[config.mk]
export PLATFORM = ihp-sg13g2
export DESIGN_NAME = cpu_core_mc
export DESIGN_NICKNAME = d
export VERILOG_FILES = /design/src/rtl/cpu_core_mc.sv
export SDC_FILE = /design/constraint.sdc
export NUM_CORES = 1
export LEC_CHECK = 0
export ABC_AREA = 1
export BUFFER_PORTS_ARGS = -buffer_cell sg13g2_buf_1
export CORE_MARGIN = 20
export CORE_UTILIZATION = 55
export CTS_CLUSTER_DIAMETER = 100
export DETAILED_ROUTE_END_ITERATION = 7
export PLACE_DENSITY = 0.72
export SLEW_MARGIN = 20
export SYNTH_ARGS = -nofsm -noshare
export SYNTH_HDL_FRONTEND = slang
export SYNTH_SLANG_ARGS = --single-unit
[constraint.sdc]
create_clock -name clock -period 8.9 [get_ports clock]
set_input_delay 0.445 -clock clock [delete_from_list [all_inputs] [get_ports clock]]
set_output_delay 0.445 -clock clock [all_outputs]
set_load 0.05 [all_outputs]
[src/rtl/cpu_core_mc.sv]
// cpu_core_mc: parametrised multicycle core (FETCH/EXEC/MEM/HALT) with
// req/ack instruction and data ports that tolerate wait-state memories.
module cpu_core_mc #(
    parameter int DATA_W  = 16,
    parameter int PC_W    = 8,
    parameter int DADDR_W = 8
) (
    input  logic               clock,
    input  logic               reset,
    output logic               imem_req,
    output logic [PC_W-1:0]    imem_addr,
    input  logic [15:0]        imem_rdata,
    input  logic               imem_ack,
    output logic               dmem_req,
    output logic               dmem_we,
    output logic [DADDR_W-1:0] dmem_addr,
    output logic [DATA_W-1:0]  dmem_wdata,
    input  logic [DATA_W-1:0]  dmem_rdata,
    input  logic               dmem_ack,
    output logic [DATA_W-1:0]  read_data,
    output logic [PC_W-1:0]    PC_out,
    output logic [DATA_W-1:0]  r7_data,
    output logic               retire,
    output logic               halted
);
    typedef enum logic [1:0] {S_FETCH, S_EXEC, S_MEM, S_HALT} state_t;

    localparam logic [3:0] OP_ADD  = 4'h1;
    localparam logic [3:0] OP_SUB  = 4'h2;
    localparam logic [3:0] OP_AND  = 4'h3;
    localparam logic [3:0] OP_OR   = 4'h4;
    localparam logic [3:0] OP_XOR  = 4'h5;
    localparam logic [3:0] OP_ADDI = 4'h6;
    localparam logic [3:0] OP_LW   = 4'h7;
    localparam logic [3:0] OP_SW   = 4'h8;
    localparam logic [3:0] OP_BEQZ = 4'h9;
    localparam logic [3:0] OP_BGTZ = 4'hA;
    localparam logic [3:0] OP_JMP  = 4'hB;
    localparam logic [3:0] OP_HALT = 4'hF;

    state_t              r_state;
    logic [PC_W-1:0]     r_pc;
    logic [15:0]         r_ir;
    logic [DATA_W-1:0]   r_regs [8];
    logic [DATA_W-1:0]   r_read_data;
    logic                r_imem_req;
    logic                r_dmem_req;
    logic                r_dmem_we;
    logic [DADDR_W-1:0]  r_dmem_addr;
    logic [DATA_W-1:0]   r_dmem_wdata;
    logic                r_retire;
    logic                r_halted;

    logic [3:0]          w_op;
    logic [2:0]          w_rd;
    logic [2:0]          w_rs;
    logic [2:0]          w_rt;
    logic [DATA_W-1:0]   w_rd_val;
    logic [DATA_W-1:0]   w_rs_val;
    logic [DATA_W-1:0]   w_rt_val;
    logic [DATA_W-1:0]   w_imm_d;
    logic [PC_W-1:0]     w_imm_pc;
    logic [PC_W-1:0]     w_pc_inc;
    logic [PC_W-1:0]     w_pc_next;
    logic [DATA_W-1:0]   w_alu;
    logic                w_wr_en;

    assign w_op     = r_ir[15:12];
    assign w_rd     = r_ir[11:9];
    assign w_rs     = r_ir[8:6];
    assign w_rt     = r_ir[5:3];
    assign w_rd_val = r_regs[w_rd];
    assign w_rs_val = r_regs[w_rs];
    assign w_rt_val = r_regs[w_rt];
    // imm6 is sign-extended separately to data width and to PC width
    assign w_imm_d  = DATA_W'($signed(r_ir[5:0]));
    assign w_imm_pc = PC_W'($signed(r_ir[5:0]));
    assign w_pc_inc = r_pc + PC_W'(1);

    // Decode of single-cycle instructions: ALU result, write enable, next PC
    always_comb begin
        w_alu     = '0;
        w_wr_en   = 1'b0;
        w_pc_next = w_pc_inc;
        case (w_op)
            OP_ADD:  begin w_alu = w_rs_val + w_rt_val; w_wr_en = 1'b1; end
            OP_SUB:  begin w_alu = w_rs_val - w_rt_val; w_wr_en = 1'b1; end
            OP_AND:  begin w_alu = w_rs_val & w_rt_val; w_wr_en = 1'b1; end
            OP_OR:   begin w_alu = w_rs_val | w_rt_val; w_wr_en = 1'b1; end
            OP_XOR:  begin w_alu = w_rs_val ^ w_rt_val; w_wr_en = 1'b1; end
            OP_ADDI: begin w_alu = w_rs_val + w_imm_d;  w_wr_en = 1'b1; end
            OP_BEQZ: if (w_rs_val == '0) w_pc_next = w_pc_inc + w_imm_pc;
            OP_BGTZ: if (!w_rs_val[DATA_W-1] && (w_rs_val != '0)) w_pc_next = w_pc_inc + w_imm_pc;
            OP_JMP:  w_pc_next = PC_W'(r_ir[11:0]);
            OP_HALT: w_pc_next = r_pc;
            default: ;
        endcase
    end

    // Main state machine; every output is a register so the ports are glitch-free
    always_ff @(posedge clock or posedge reset) begin
        if (reset) begin
            r_state      <= S_FETCH;
            r_pc         <= '0;
            r_ir         <= '0;
            r_read_data  <= '0;
            r_imem_req   <= 1'b0;
            r_dmem_req   <= 1'b0;
            r_dmem_we    <= 1'b0;
            r_dmem_addr  <= '0;
            r_dmem_wdata <= '0;
            r_retire     <= 1'b0;
            r_halted     <= 1'b0;
            for (int i = 0; i < 8; i++) r_regs[i] <= '0;
        end else begin
            r_retire <= 1'b0;
            case (r_state)
                S_FETCH: begin
                    // first cycle after reset raises the request; ack only counts while it is up
                    if (!r_imem_req) begin
                        r_imem_req <= 1'b1;
                    end else if (imem_ack) begin
                        r_ir       <= imem_rdata;
                        r_imem_req <= 1'b0;
                        r_state    <= S_EXEC;
                    end
                end
                S_EXEC: begin
                    if (w_op == OP_LW || w_op == OP_SW) begin
                        // address and store data use pre-instruction register values
                        r_dmem_req   <= 1'b1;
                        r_dmem_we    <= (w_op == OP_SW);
                        r_dmem_addr  <= DADDR_W'(w_rs_val + w_imm_d);
                        r_dmem_wdata <= w_rd_val;
                        r_state      <= S_MEM;
                    end else if (w_op == OP_HALT) begin
                        r_retire <= 1'b1;
                        r_halted <= 1'b1;
                        r_state  <= S_HALT;
                    end else begin
                        if (w_wr_en) r_regs[w_rd] <= w_alu;
                        r_pc       <= w_pc_next;
                        r_retire   <= 1'b1;
                        r_imem_req <= 1'b1;
                        r_state    <= S_FETCH;
                    end
                end
                S_MEM: begin
                    if (dmem_ack) begin
                        if (!r_dmem_we) begin
                            r_regs[w_rd] <= dmem_rdata;
                            r_read_data  <= dmem_rdata;
                        end
                        r_dmem_req <= 1'b0;
                        r_dmem_we  <= 1'b0;
                        r_pc       <= w_pc_inc;
                        r_retire   <= 1'b1;
                        r_imem_req <= 1'b1;
                        r_state    <= S_FETCH;
                    end
                end
                S_HALT: ;
                default: r_state <= S_FETCH;
            endcase
        end
    end

    assign imem_req   = r_imem_req;
    assign imem_addr  = r_pc;
    assign dmem_req   = r_dmem_req;
    assign dmem_we    = r_dmem_we;
    assign dmem_addr  = r_dmem_addr;
    assign dmem_wdata = r_dmem_wdata;
    assign read_data  = r_read_data;
    assign PC_out     = r_pc;
    assign r7_data    = r_regs[7];
    assign retire     = r_retire;
    assign halted     = r_halted;
endmodule

==> results.cfg, run 1 <==
[outcome]
run_status = complete, but fails checks
failed_checks = max-fanout violations

[finish]
syn_to_final_growth_pct = 6.63
nets = 2056
instances_no_fill = 2025
nFillCells = 2468
n_antenna_cell = 0
final_area_mm2 = 0.0266
drive_gt1_share_pct = 5.68

[yosys]
ys_warn_count = 1
yosys-top-cells-area = dfrbpq_1 (39%), a21oi_1 (10%), o21ai_1 (7.2%)
avgSynthCellArea_um2 = 13.5
yosysMostFrequentCell = a21oi_1
synthCells = 1857
yosysUniqueCellTypes = 36
synth_top_area_share_pct = 39.0
yosysSeqAreaShare_pct = 39.0
synth_flop_cell = dfrbpq_1
synth_largest_area_cell = dfrbpq_1
postSynthNetCount = 1893
netlist_area_mm2 = 0.0250
ys_top_cells_by_count = a21oi_1 (281), nor2_1 (213), dfrbpq_1 (199), o21ai_1 (199), nand2_1 (184)
synth-seq-cells = 199

[pwr]
power_frac_comb_pct = 1.5
vdd_drop_max_v = 0.00289
p_int_mw = 1.74
netSwitchingFraction_pct = 15.2
switchingPower_mw = 0.312
clock_power_share_pct = 40.2
p_leak_nw = 1220
p_seq_share_pct = 58.3
p_per_area_mw_per_mm2 = 77.0

[sta]
relSlewSlack_pct = 73.2
fmax_ghz = 0.289
min_period_ps = 3460
fin_skew_ps = 27.5
rsz0062_at_grt = no
worst_slew_pin_slew_ps = 671
period_share_pct = 38.9
drv_slew = 0
drv_fanout = 1
finalSetupViolations = 0
tns_ps = 0
finalHoldViolations = 0
timing.hold.ws_ps = 232

[floorplanning]
initial_core_util_pct = 56.5
std_cell_rows = 55
tapCellCount = 0
die_area_mm2 = 0.0641
die_x_um = 253
core_mm2 = 0.0442
io_pins = 113
die_h_um = 253

[detailed_routing]
wl_per_cell_um = 30.2
drtPass1Iterations = 5
ant_nets = 0
route.detailed.drc = 0
wl_metal3_um = 26700
via_count = 13900
wl_metal2_um = 29800
route.metal4.wl_um = 4570
viasPerCell = 6.88
drt_iter0_drc = 1077
wl_um = 61200

[place]
dpl.cell_count = 1969
port_buffers = 112
hpwl_um = 48600
placed_area_mm2 = 0.0251
gp_congestion = 0.553

[clock_tree]
postCtsSetupRepairBufs = 0
holdBufCountCts = 0
post_cts_resized = 0
cts_root_buf = buf_8
clock_sinks = 199
htreeDepth = 5
cts_tree = done
clkLatencyLatePin_ps = 390
cts_max_path_buffers = 3
cts_buffers = 49
clkSlewWorstSetupHoldPaths_ps = 40

[global_route]
antenna_found_initial = 0
grt-ovfl-total = 0
grt_max_degree = 17
grt_pass1_vias = 13300
track_usage_pct = 12.4
grt_pass1_wl_um = 93400

[critical_path]
worstPathRequired_ps = 9150
worstSetupPathType = flop to flop
path_max_fanout = 8
arrival_ps = 3710
reg2reg_slack_ps = 5440
start_kind = flop
end_kind = flop

[min_path]
min-delay-path-class = input port to flop

[job]
maxCapViolCount = 0
[state kept, by name (all words and copies together) (netlist names)]
signal	count
r_ir	16
imem_req	1
retire	1
dmem_req	1
r7_data	16
PC_out	8
read_data	16
dmem_wdata	16
halted	1
r_state	2
dmem_we	1
dmem_addr	8
r_regs	112
[critical path, cell delays in order (launching register included)]
cell	delay [ps]
dfrbpq_1	340
buf_1	220
buf_1	220
nand2_1	100
nand3_1	70
nand3_1	110
nand2_2	80
nand2_2	60
nand2b_2	130
nor2_2	80
nand3_1	130
nand2b_2	150
nor2_2	80
nand3_1	110
nand2b_1	120
nand2_2	40
o21ai_1	80
o21ai_1	220
nand2_2	90
nand2_2	50
xnor2_1	120
nand2b_2	130
and2_1	120
nand2b_1	70
nand3_1	60
nand2_1	60
nand2_2	180
a21oi_2	90
[stage by stage]
stage	total power [mW]	utilization [%]	setup slack [ps]
after floorplan	1.23	-	4870
after global placement	1.24	56.8	5680
after detailed placement	1.24	56.8	5540
after CTS	2.05	60.2	5490
after global routing	2.10	60.2	5130
final	2.05	60.2	5440
[cell type report]
cell class / count / area (um^2) / area share, %
inverter: 175 / 1000 / 3.75
clock buffer: 49 / 1500 / 5.65
clock inverter: 7 / 38.1 / 0.143
sequential: 199 / 9750 / 36.6
timing repair buffer: 282 / 2050 / 7.68
multi-input combinational: 1313 / 12300 / 46.2
[cell families after synthesis]
kind of cell	after synthesis	share of synthesized area [%]
multiplexers	34	2.47
AND/OR/NAND/NOR	619	20.3
AO/OA/AOI/OAI	615	23.8
flip-flops	199	39.0
buffers and inverters	345	11.7
XOR/XNOR	45	2.62
[routing by layer]
metal	track usage, %	part of all wire (%)	vias up
Metal1	-	-	6713
Metal5	0.0107	0.18	-
Metal4	0.648	7.5	12
Metal3	19.5	44	677
Metal2	30.7	49	6523
[power groups by stage]
| stage | combinational [mW] | clock, mW | sequential (mW) |
|---|---|---|---|
| 2_1_floorplan | 0.0106 | 0 | 1.22 |
| 3_3_place_gp | 0.0300 | 0 | 1.21 |
| 3_5_place_dp | 0.0304 | 0 | 1.21 |
| 4_1_cts | 0.0306 | 0.827 | 1.20 |
| 5_1_grt | 0.0326 | 0.869 | 1.20 |
| 6_report | 0.0303 | 0.825 | 1.20 |
[layout by cell type, fill, tap and decap left out, types with 12 or more instances in the layout]
master    count
a21o_1       25
a21oi_1     281
a21oi_2      21
a22oi_1      86
buf_1       282
buf_16       16
buf_8        33
dfrbpq_1    199
inv_1       173
mux2_1       34
nand2_1     184
nand2_2      24
nand2b_1     24
nand3_1      89
nand4_1      26
nor2_1      213
nor2b_1      14
nor3_1       12
o21ai_1     199
xnor2_1      39
[path summary, 6_finish.rpt]
path                               start            to  cells past startpoint
hold reg to reg                   halted        halted                      1
hold / removal             imem_rdata[8]       r_ir[8]                      3
min in group asynchronous          reset  read_data[7]                      2
setup reg to reg                 r_ir[5]    r_regs[78]                     27
setup / recovery                 r_ir[5]    r_regs[78]                     27
max in group asynchronous          reset    r_regs[68]                     10
Power figures use the tool's default switching activity.
==> inputs of run 2 (changes only) <==
- PLACE_DENSITY: 0.72 -> 0.75
- clock period: 8.9 -> 3.1 ns (I/O delays scaled with it)
==> results.cfg, run 2 (synthesis gave the netlist of run 1 again) <==
[clock_tree]
clkSlewWorstSetupHoldPaths_ps = 30
clock_sinks = 199
cts_buffers = 49
clkLatencyLatePin_ps = 390
htreeDepth = 5
cts_tree = done
cts_root_buf = buf_8
cts_max_path_buffers = 3

[critical_path]
worstSetupPathType = flop to flop
arrival_ps = 3300
start_kind = flop
cpPeakStageDelay_ps = 300
critPathSlowestCell = dfrbpq_2
r2r_cells = 29
reg2reg_slack_ps = 70
worstPathRequired_ps = 3360
end_kind = flop
worst-path-buf-inv = 3
reg2reg_to = r_regs[47]
critPathTopFamily = simple AND/OR/NAND/NOR gates
path_max_fanout = 8
worst_path_most_repeated_cell = nand3_1
regToRegStartpoint = r_ir[5]

[pwr]
p_leak_nw = 1190
p_per_area_mw_per_mm2 = 212
totalPowerFinal_mw = 5.91
vdd_drop_max_v = 0.00414

[finish]
drive_gt1_share_pct = 8.24
layout_commonest_cell = buf_1
layout_common_cells = buf_1 (289), a21oi_1 (278), nor2_1 (213)
n_antenna_cell = 0
nets = 2143
regMostFlops = r_regs
syn_to_final_growth_pct = 11.6
register_area_mm2 = 0.00975
nFillCells = 2298
multi_input_area_mm2 = 0.0123
largest_reg_flops = 112

[global_route]
grt_pass1_vias = 13600
track_usage_pct = 12.4
use_metal2_pct = 32.4
gr-usage-metal4_pct = 0.857
grt-ovfl-total = 0
antenna_found_initial = 0
grt_max_degree = 17
grt_use_metal3_pct = 18.0
grt_pass1_wl_um = 94200
grt_busiest_layer = Metal2

[detailed_routing]
route.detailed.drc = 0
via_count = 14700
viasPerCell = 6.96
wl_um = 61900
wl_per_cell_um = 29.3
ant_nets = 0
drt_iter0_drc = 1289
drtPass1Iterations = 5

[place]
hpwl_um = 48400
gp_congestion = 0.525
port_buffers = 112
pre_cts_ws_ps = -65.4

[floorplanning]
die_h_um = 253
die_x_um = 253
initial_core_util_pct = 56.5
core_mm2 = 0.0442
io_pins = 113
die_area_mm2 = 0.0641
tapCellCount = 0
std_cell_rows = 55

[sta]
finalSetupViolations = 0
worst_slew_pin_slew_ps = 670
rsz0062_at_grt = yes
drv_slew = 0
finalHoldViolations = 0
setup_slack_ps = 65.5
period_share_pct = 97.9
fmax_ghz = 0.330
fin_skew_ps = 16.0
timing.hold.ws_ps = 57.3
drv_fanout = 1
relSlewSlack_pct = 73.3
min_period_ps = 3030

[min_path]
min-delay-path-class = input port to flop
hp-start = dmem_rdata[9]
hold_depth = 2
hold_end = read_data[9]

[outcome]
run_status = complete, but fails checks
failed_checks = max-fanout violations

[job]
maxCapViolCount = 0
-- run 2: changes by cell type in the layout (fill, tap and decap cells not counted), moves of 3 or more --
| cell | previous run | this run |
|---|---|---|
| buf_1 | 282 | 289 |
| nand2_1 | 184 | 181 |
| buf_2 | 0 | 35 |
| a21oi_1 | 281 | 278 |
| dlygate4sd3_1 | 0 | 33 |
| dfrbpq_1 | 199 | 196 |
| dfrbpq_2 | 0 | 3 |
| nand2_2 | 24 | 27 |
| buf_8 | 33 | 44 |
| a21oi_2 | 21 | 24 |
-- run 2: worst reg2reg max path: cells and delay by family, from the launching register on --
kind                   cells  stage delay, ps
buffers and inverters      3             360
AOI/OAI and AO/OA          4             400
DFF                        1             300
and+or+nand+nor           22            1890
-- run 2: what timing repair did --
| action | 4_1_cts | 5_1_grt |
|---|---|---|
| hold buffers | 30 | 3 |
| endpoints found under the hold margin | 29 | 3 |
| pin swaps | 1 | 17 |
| cloned | 0 | 0 |
| resized for setup | 1 | 29 |
| setup buffers | 2 | 23 |
| setup endpoints to repair | 26 | 56 |
-- run 2: worst max-delay path by stage --
stage             from          end  slack [ps]  cells past startpoint
2_1_floorplan  r_ir[5]   r_regs[95]         570                     28
5_1_grt        r_ir[5]   r_regs[47]        -130                     29
4_1_cts        r_ir[3]   r_regs[61]          10                     22
3_5_place_dp   r_ir[5]   r_regs[61]         -70                     24
3_3_place_gp   r_ir[5]  r_regs[111]          60                     27
6_report       r_ir[5]   r_regs[47]          70                     29
-- run 2: stage by stage --
| stage | setup TNS, ps | utilization [%] | cells | area [um^2] |
|---|---|---|---|---|
| 2_1_floorplan | 0 | - | 1857 | 25000 |
| 3_3_place_gp | 0 | 57.5 | 1998 | 25400 |
| 3_5_place_dp | -705 | 57.5 | 1998 | 25400 |
| 4_1_cts | 0 | 62.1 | 2086 | 27500 |
| 5_1_grt | -2800 | 63.0 | 2112 | 27900 |
| 6_report | 0 | 63.0 | 2112 | 27900 |
-- run 2: area by class of cell --
type / instances / area share [%]
Clock buffer: 49 / 5.40
Timing Repair Buffer: 369 / 11.6
Multi-Input combinational cell: 1313 / 44.3
Inverter: 175 / 3.60
Clock inverter: 7 / 0.137
Sequential cell: 199 / 35.0
-- run 2: per-layer routing --
metal,up-vias,wire [um]
Metal5,-,132
Metal4,29,5620
Metal3,932,25300
Metal2,6843,30900
Metal1,6887,-
-- run 2: where the power goes --
part / switching (mW) / total [mW] / internal (mW)
Clock: 0.820 / 2.36 / 1.54
Combinational: 0.0700 / 0.112 / 0.0419
Sequential: 0.00357 / 3.44 / 3.43
==> inputs of run 3 (changes only) <==
- PLACE_DENSITY: 0.75 -> 0.72
- clock period: 3.1 -> 2.8 ns (I/O delays scaled with it)
==> results.cfg, run 3 (synthesis gave the netlist of run 1 again) <==
[outcome]
run_status = complete, but fails checks
failed_checks = max-fanout violations, negative setup slack

[pwr]
totalPowerFinal_mw = 6.54
netSwitchingFraction_pct = 15.1
p_seq_share_pct = 58.1
p_int_mw = 5.55
clock_power_share_pct = 40.0
p_per_area_mw_per_mm2 = 227
switchingPower_mw = 0.989
power_frac_comb_pct = 1.9
p_leak_nw = 1130
vdd_drop_max_v = 0.00465

[critical_path]
worst_path_most_repeated_cell = nand2_2
regToRegStartpoint = r_ir[5]
path_max_fanout = 8
worstPathRequired_ps = 3050
crit_start = r_ir[5]
end_kind = flop
start_kind = flop
arrival_ps = 3140
reg2reg_to = r_regs[127]
cpPeakStageDelay_ps = 210
r2r_cells = 32
reg2reg_slack_ps = -80
critPathSlowestCell = dfrbpq_2
crit_end = r_regs[127]
worstSetupPathType = flop to flop

[detailed_routing]
ant_nets = 0
viasPerCell = 6.67
drtPass1Iterations = 5
route.detailed.drc = 0
via_count = 14500
wl_per_cell_um = 28.9
drt_iter0_drc = 1121
wl_um = 63100

[sta]
timing.hold.ws_ps = 29.0
rsz0062_at_grt = yes
min_period_ps = 2880
setup_slack_ps = -83.9
period_share_pct = 103
relSlewSlack_pct = 75.6
fin_skew_ps = 20.2
drv_slew = 0
finalHoldViolations = 0
drv_fanout = 1
fmax_ghz = 0.347
finalSetupViolations = 24
tns_ps = -741
worst_slew_pin_slew_ps = 613

[clock_tree]
htreeDepth = 5
clock_sinks = 199
clkLatencyLatePin_ps = 390
cts_buffers = 49
cts_tree = done
cts_max_path_buffers = 3
clkSlewWorstSetupHoldPaths_ps = 30
cts_root_buf = buf_8

[place]
pre_cts_ws_ps = -118
placed_area_mm2 = 0.0261
hpwl_um = 49000
gp_congestion = 0.523
dpl.cell_count = 2061
port_buffers = 112

[finish]
nets = 2211
drive_gt1_share_pct = 10.9
syn_to_final_growth_pct = 15.5
final_area_mm2 = 0.0289
largest_reg_flops = 112
fin_util_pct = 65.3
n_antenna_cell = 0
instances_no_fill = 2180
regMostFlops = r_regs
layout_commonest_cell = buf_1
layout_common_cells = buf_1 (346), a21oi_1 (254), nor2_1 (205)

[floorplanning]
initial_core_util_pct = 56.5
die_area_mm2 = 0.0641
die_h_um = 253
die_x_um = 253
io_pins = 113
std_cell_rows = 55
core_mm2 = 0.0442
tapCellCount = 0

[global_route]
track_usage_pct = 12.5
antenna_found_initial = 0
grt-ovfl-total = 0
grt_pass1_wl_um = 95000
grt_max_degree = 17
grt_pass1_vias = 13700

[min_path]
min-delay-path-class = input port to flop

[job]
maxCapViolCount = 0
## run 3: cell type report
cell class | count | area (um^2)
clock buffers | 49 | 1500
clock inverters | 7 | 38.1
fillers | 2320 | 15400
inverters | 175 | 1010
multi-input cells | 1313 | 12600
flip-flops and latches | 199 | 9760
repair buffers | 437 | 3980
## run 3: repair_timing
item / CTS / global route
setup endpoints to repair: 24 / 58
pin swaps: 2 / 36
hold buffers: 33 / 0
hold endpoints to repair: 32 / 0
setup buffers: 5 / 25
resized for setup: 5 / 84
## run 3: how the worst min path moves through the flow
| stage | from | endpoint | slack [ps] | cells after the start |
|---|---|---|---|---|
| after global placement | halted | halted | 270 | 1 |
| after global routing | dmem_rdata[9] | read_data[9] | 30 | 2 |
| after CTS | dmem_rdata[9] | read_data[9] | 6 | 2 |
| final | dmem_rdata[9] | read_data[9] | 30 | 2 |
| after detailed placement | halted | halted | 280 | 1 |
| after floorplan | imem_rdata[0] | r_ir[0] | 240 | 2 |
## run 3: power by group through the flow
stage / registers (mW) / clock network (mW) / logic (mW)
floorplan: 3.87 / 0 / 0.0331
global placement: 3.84 / 0 / 0.0949
detailed placement: 3.84 / 0 / 0.0963
CTS: 3.80 / 2.62 / 0.124
global route: 3.80 / 2.75 / 0.131
finish: 3.80 / 2.62 / 0.123
## run 3: worst max-delay path, delay by kind of cell (launching register included)
kind	cells	cell delay, ps
AOI/OAI and AO/OA	2	130
xor gates and xnor gates	1	130
buffers and inverters	5	400
DFF	1	210
and+or+nand+nor	24	1890
## run 3: routing by layer
layer	wire [um]	global-route usage [%]	vias to the layer above
Metal5	226	0.134	-
Metal4	5160	0.897	8
Metal3	27000	19.3	788
Metal2	30700	31.1	6730
Metal1	-	-	7016
